### config.mk
export PLATFORM = ihp-sg13g2
export DESIGN_NAME = panel_input_conditioner
export DESIGN_NICKNAME = d
export VERILOG_FILES = /design/src/rtl/panel_input_conditioner_pkg.sv /design/src/rtl/panel_input_conditioner_debounce_ch.sv /design/src/rtl/panel_input_conditioner.sv
export SDC_FILE = /design/constraint.sdc
export NUM_CORES = 1
export LEC_CHECK = 0
export ABC_AREA = 1
export BUFFER_PORTS_ARGS = -buffer_cell sg13g2_buf_2
export CELL_PAD_IN_SITES_DETAIL_PLACEMENT = 1
export CELL_PAD_IN_SITES_GLOBAL_PLACEMENT = 1
export CORE_ASPECT_RATIO = 0.7
export CORE_MARGIN = 20
export CORE_UTILIZATION = 50
export CTS_CLUSTER_DIAMETER = 80
export DETAILED_ROUTE_END_ITERATION = 7
export HOLD_SLACK_MARGIN = 0.1
export PLACE_DENSITY = 0.82
export SYNTH_ARGS = -nofsm -noshare
export SYNTH_HDL_FRONTEND = slang
export SYNTH_SLANG_ARGS = --single-unit
### constraint.sdc
create_clock -name clk -period 4.8 [get_ports clk]
set_input_delay 0.96 -clock clk [delete_from_list [all_inputs] [get_ports clk]]
set_output_delay 0.96 -clock clk [all_outputs]
set_load 0.02 [all_outputs]
### src/rtl/panel_input_conditioner_pkg.sv
// panel_pkg: shared widths and default debounce settings for the panel input conditioner
package panel_pkg;
    localparam int NUM_SW = 4;
    localparam int NUM_DP = 4;
    localparam int SEL_W = 3;
    localparam int DB_CYCLES_DEFAULT = 50000;
    localparam int CNT_W_DEFAULT = 16;
endpackage

### src/rtl/panel_input_conditioner_debounce_ch.sv
// debounce_ch: single-bit two-flop synchronizer followed by a consecutive-difference debouncer
module debounce_ch #(
    parameter int DB_CYCLES = 50000,
    parameter int CNT_W = 16
) (
    input  logic clk,
    input  logic rst,
    input  logic raw,
    output logic stable
);
    logic [1:0] sync;
    logic [CNT_W-1:0] cnt;
    // synchronize raw, then accept the new level only after DB_CYCLES consecutive differing clocks
    always_ff @(posedge clk or posedge rst) begin
        if (rst) begin
            sync <= '0;
            cnt <= '0;
            stable <= 1'b0;
        end else begin
            sync <= {sync[0], raw};
            if (sync[1] == stable) begin
                cnt <= '0;
            end else if (cnt == CNT_W'(DB_CYCLES - 1)) begin
                stable <= sync[1];
                cnt <= '0;
            end else begin
                cnt <= cnt + 1'b1;
            end
        end
    end
endmodule

### src/rtl/panel_input_conditioner.sv
// panel_input_conditioner: debounces switches and buttons and steps the function-select code
module panel_input_conditioner
    import panel_pkg::*;
#(
    parameter int DB_CYCLES = DB_CYCLES_DEFAULT,
    parameter int CNT_W = CNT_W_DEFAULT
) (
    input  logic             clk,
    input  logic             rst,
    input  logic [NUM_SW-1:0] sw_raw,
    input  logic [NUM_DP-1:0] dp_raw,
    input  logic             step_raw,
    output logic [NUM_SW-1:0] sw,
    output logic [NUM_DP-1:0] dp,
    output logic [SEL_W-1:0]  s,
    output logic             step_pulse
);
    logic stable_step;
    logic step_prev;
    for (genvar i = 0; i < NUM_SW; i++) begin : g_sw
        debounce_ch #(.DB_CYCLES(DB_CYCLES), .CNT_W(CNT_W)) u_db (
            .clk(clk), .rst(rst), .raw(sw_raw[i]), .stable(sw[i])
        );
    end
    for (genvar i = 0; i < NUM_DP; i++) begin : g_dp
        debounce_ch #(.DB_CYCLES(DB_CYCLES), .CNT_W(CNT_W)) u_db (
            .clk(clk), .rst(rst), .raw(dp_raw[i]), .stable(dp[i])
        );
    end
    debounce_ch #(.DB_CYCLES(DB_CYCLES), .CNT_W(CNT_W)) u_step (
        .clk(clk), .rst(rst), .raw(step_raw), .stable(stable_step)
    );
    // a debounced press (rise only) emits one pulse and advances s, wrapping modulo 8
    always_ff @(posedge clk or posedge rst) begin
        if (rst) begin
            step_prev <= 1'b0;
            step_pulse <= 1'b0;
            s <= '0;
        end else begin
            step_prev <= stable_step;
            step_pulse <= stable_step & ~step_prev;
            s <= (stable_step & ~step_prev) ? s + 1'b1 : s;
        end
    end
endmodule

==> results of run 1 <==
==> cells by family (layout without fill, tap and decap cells) <==
group | Yosys count | in the layout | synth area share [%]
mux | 9 | 9 | 1.18
compound gates | 7 | 7 | 0.458
simple gates | 479 | 479 | 30.1
buf+inv | 115 | 230 | 4.62
flops | 176 | 176 | 62.2
xor+xnor | 13 | 13 | 1.36
==> layer usage <==
layer	global-route usage [%]	routed length, um	vias up
Metal1	-	-	2949
Metal2	20.2	13600	2665
Metal3	10.6	9190	53
Metal4	0.0105	285	0
Metal5	0	0	-
==> cell usage in the layout (no fill, tap or decap), types with 13 or more instances in the layout <==
cell type,count
buf_1,36
buf_16,16
buf_2,22
buf_8,33
dfrbpq_1,176
inv_1,123
nand2_1,64
nand3_1,29
nor2_1,168
nor2b_2,20
nor3_1,136
nor3_2,13
nor4_1,13
==> registers in the layout, summed over array words and instances, names as in the netlist <==
signal            flops
g_dp.u_db.sync        8
u_step.sync           2
u_step.cnt           16
g_sw.u_db.sync        8
u_step.stable         1
g_sw.u_db.stable      4
g_dp.u_db.stable      4
g_sw.u_db.cnt        64
step_prev             1
step_pulse            1
g_dp.u_db.cnt        64
s                     3
==> cell type report <==
class	count	area [um2]
clock buffers	49	1500
clock inverters	16	87.1
fillers	1682	11200
repair buffers	58	461
inverters	107	582
multi-input cells	508	4590
flip-flops and latches	176	8620
==> power breakdown <==
part           switching [mW]  internal [mW]
Sequential            0.00983           2.00
Clock                   0.471          0.998
Combinational          0.0399         0.0147
==> worst max-delay path, cell delays in order <==
cell,delay (ps)
buf_2,60
inv_1,90
buf_1,200
buf_1,170
buf_1,200
buf_1,240
buf_1,260
==> through the flow <==
step / total power [mW] / worst slack [ps] / util [%] / cells / hold WS (ps)
after detailed placement: 2.08 / 2430 / 52.7 / 849 / 185
after CTS: 3.55 / 2830 / 58.6 / 914 / 195
after global routing: 3.63 / 2720 / 58.6 / 914 / 196
after global placement: 2.08 / 2490 / 52.7 / 849 / 184
after floorplan: 2.08 / 642 / - / 799 / 184
final: 3.54 / 2810 / 58.6 / 914 / 190
==> worst max path at each step <==
stage,end,from
final,g_dp[1].u_db.cnt[15],rst
after global routing,g_dp[1].u_db.cnt[15],rst
after CTS,g_dp[1].u_db.cnt[15],rst
after detailed placement,g_dp[1].u_db.sync[0],rst
after global placement,g_dp[1].u_db.cnt[3],rst
after floorplan,g_dp[0].u_db.cnt[0],rst
==> qor.txt, run 1 <==
Status: complete, but fails checks
Failing checks: fanout limit
Starting density of the core: 51.2%
Post-Synthesis Cells: 799
Max-fanout violation count: 1
Internal reg-to-reg setup slack: 3050 ps
Chip Height: 179 um
IO Count: 23
HP Class: reg2reg
DR iter-0 viols: 139
Hold depth: 0
Synth top area share: 62.2%
Synth Warn #: 1
Core Rows: 36
Post-Syn Area: 13900 um2
Tcrit/Tclk final: 41.4%
Post-CTS Repair Setup Buffers: 0
Core area: 27000 um2
Most frequent cell after synthesis: dfrbpq_1
Final GP Congestion: 0.478
Cell taking the most area after synthesis: dfrbpq_1
GRT Residual Overflow: 0
RSZ-0062 raised after global routing: no
Die ar.: 42800 um2
CTS tree: built
Routed WL: 23100 um
Placed Area: 14300 um2
Post-Syn Nets: 810
Max clock buf depth: 3
Vias per Instance: 6.20
Synth cell count leaders: dfrbpq_1, nor2_1, nor3_1
Drc violations: 0
Initial antenna violation count: 0
Final Setup Violations: 0
Vias in the first global route: 6188
Clock-pin slew of the registers on the worst-case setup and hold paths: 30 ps
Die outline width: 239 um
Reg2Reg Depth: 9
Period minus WS final: 1990 ps
Syn_area_per_cell: 17.3 um2
ANT cells: 0
Hold Path Sink: g_sw[0].u_db.sync[1]
Synth-to-Final Area Change: 14.4%
First-pass GRT wire length: 38500 um
Primary FF master, synth: dfrbpq_1
Htree depth: 5
Wire per inst: 25.3 um
Leakage power: 700 nW
P per Cell Area: 223 nW/um2
Fraction of layout cells with a size suffix above 1: 12.6%
Root Buffer: buf_8
CP Data Arrival Time: 2180 ps
Max-Slew Margin vs Limit: 88.5%
RR Endpoint: g_sw[3].u_db.cnt[15]
Largest net degree at the start of global routing: 17
Cts hold-fix bufs: 0
FF-to-FF Start: g_sw[3].u_db.cnt[0]
Post-DP HPWL: 16500 um
Hold Startpoint: g_sw[0].u_db.sync[0]
Clock buffer count from CTS: 49
CP Capture Type: async pin
Design Area, Final: 15800 um2
Slew Limit Fails: 0
Layout Nets: 911
Crit path kind: in2async
Crit path launch type: input pin
Fmax: 503 MHz
Tapcells: 0
Crit path max fanout: 8
Worst skew pair latency: 370 ps
Yosys reg bits: 176
Post_cts resized: 0
Final hold vios: 0
WP data required: 4990 ps
VDD IR max: 7.38 mV
Worst clock skew: 9.98 ps
ANT nets after route: 0
GRT Total Usage: 7.39%
Sequential area share after synthesis: 62.2%
Setup TNS: 0 ps
Top cells by area, synth: dfrbpq_1, nor3_1, nor2_1
Port Buffers: 22
Max-cap violations: 0
DR vias: 5667
Clock Sinks: 176
Iteration count of the initial detailed-routing pass: 4
Worst-margin pin slew: 289 ps
Synth unique cells: 24
No activity file was read; power rests on OpenSTA's default activity.
==> run 2, diff against run 1 <==
==> constraint.sdc (replaced) <==
create_clock -name clk -period 1.95 [get_ports clk]
set_input_delay 0.39 -clock clk [delete_from_list [all_inputs] [get_ports clk]]
set_output_delay 0.39 -clock clk [all_outputs]
set_load 0.02 [all_outputs]
==> qor.txt, run 2 (synthesis results as in run 1) <==
Iteration count of the initial detailed-routing pass: 4
RSZ-0062 raised after global routing: no
WP data required: 2170 ps
Vias in the first global route: 6161
FF-to-FF Start: g_sw[2].u_db.cnt[0]
Crit path kind: reg2reg
Commonest non-fill, non-tap cell in the layout: dfrbpq_1
Crit path max fanout: 4
Fraction of layout cells with a size suffix above 1: 12.8%
Max-Slew Margin vs Limit: 87.5%
Multi-input gate area: 4590 um2
Metal3 WL post-DR: 9600 um
Worst-margin pin slew: 314 ps
Failing checks: fanout limit
Routed WL: 23600 um
GRT Residual Overflow: 0
Wire per inst: 25.4 um
CP Capture Type: flop
CP Data Arrival Time: 1990 ps
Largest net degree at the start of global routing: 17
Commonest non-fill, non-tap cells in the layout: dfrbpq_1, nor2_1, nor3_1
Clock Sinks: 176
Max clock buf depth: 3
Drc violations: 0
Sequential Power Share: 56.7%
DR vias: 5658
Fmax: 565 MHz
Worst slack at placement: 241 ps
Initial antenna violation count: 0
Metal3 global-route usage: 10.9%
Worst clock skew: 5.35 ps
Total chip power: 8.74 mW
Tapcells: 0
Final Setup Violations: 0
Final GP Congestion: 0.481
Synth-to-Final Area Change: 15.8%
DR iter-0 viols: 258
Core Rows: 36
Fill count: 1691
Final core utilization: 59.3%
CP peak stage delay: 230 ps
Hold slack: 195 ps
IO Count: 23
Final hold vios: 0
CP Launch Point: g_sw[2].u_db.cnt[0]
VDD IR max: 12.0 mV
Post-route insts no fill: 928
HP Class: reg2reg
Setup TNS: 0 ps
Chip Height: 179 um
CTS tree: built
CP max-delay cell: nand4_1
Placed Area: 14300 um2
Layout Nets: 925
Starting density of the core: 51.2%
Max-cap violations: 0
Max-fanout violation count: 1
PnR worst setup slack: 180 ps
Dpl cells: 854
Reg area: 8620 um2
Slew Limit Fails: 0
Top Usage Layer GRT: Metal2
Design Area, Final: 16000 um2
Htree depth: 5
Port Buffers: 22
ANT cells: 0
Status: complete, but fails checks
Clock buffer count from CTS: 49
CP dominant cell by count: nand2_1
Metal4 Usage GRT: 0%
Clock-pin slew of the registers on the worst-case setup and hold paths: 30 ps
Sw Ratio: 14.9%
Crit path launch type: flop
First-pass GRT wire length: 38600 um
Core area: 27000 um2
Cell Chain, Critical Path: nand3_1 -> nor2b_2 -> nand2_2 -> nor3_2 -> nand2_1 -> nor3_1 -> nand4_1 -> nor2_1 -> nand2_1 -> a21oi_1
Period minus WS final: 1770 ps
Die ar.: 42800 um2
Die outline width: 239 um
Post-DP HPWL: 16400 um
Worst skew pair latency: 370 ps
Tcrit/Tclk final: 90.8%
Root Buffer: buf_8
Gate power share: 1.7%
Metal2 Track Usage GR: 20.2%
Largest registers: g_dp.u_db.cnt (64), g_sw.u_db.cnt (64), u_step.cnt (16)
P per Cell Area: 545 nW/um2
Hold Startpoint: g_dp[3].u_db.sync[0]
Clk pwr share: 41.6%
Vias per Instance: 6.10
Leakage power: 686 nW
Post_cts resized: 0
ANT nets after route: 0
WL Metal4: 240 um
Internal cell power: 7.44 mW
Metal2 WL: 13700 um
Net switching power: 1.30 mW
GRT Total Usage: 7.48%
-- run 2: final timing paths --
kind	slack, ps	to	depth (start not counted)
worst max register to register	180	g_sw[2].u_db.cnt[15]	10
worst min-delay path	200	g_dp[3].u_db.sync[1]	0
worst max-delay path	180	g_sw[2].u_db.cnt[15]	10
max in group asynchronous	1100	u_step.cnt[14]	5
worst min register to register	200	g_dp[3].u_db.sync[1]	0
min in group asynchronous	360	g_sw[0].u_db.sync[0]	3
-- run 2: critical path: cells and delay by family, from the launching register on --
family,cells,cell delay [ps]
AND/OR/NAND/NOR,9,1320
AO/OA/AOI/OAI,1,110
flip-flops,1,210
-- run 2: final cells by class --
cell class / count / share of cell area [%]
inverter: 107 / 3.67
sequential: 176 / 53.8
multi-input combinational: 508 / 28.6
clock buffer: 49 / 9.38
clock inverter: 16 / 0.543
timing repair buffer: 72 / 4.05
-- run 2: power groups by stage --
stage               logic, mW  registers [mW]  clock network [mW]
floorplan              0.0818            4.99                   0
global placement        0.131            4.99                   0
detailed placement      0.138            5.00                   0
CTS                     0.151            4.96                3.66
global route            0.169            4.96                3.82
finish                  0.151            4.96                3.63
-- run 2: timing repair --
action / 4_1_cts / 5_1_grt
endpoints found under the hold margin: 8 / 1
hold buffers: 8 / 1
setup buffers: 0 / 0
endpoints found under the setup margin: 0 / 1
-- run 2: per-layer routing --
| layer | share of wire (%) | vias to the layer above |
|---|---|---|
| Metal1 | - | 2981 |
| Metal5 | 0 | - |
| Metal2 | 58 | 2629 |
| Metal3 | 41 | 48 |
| Metal4 | 1.0 | 0 |
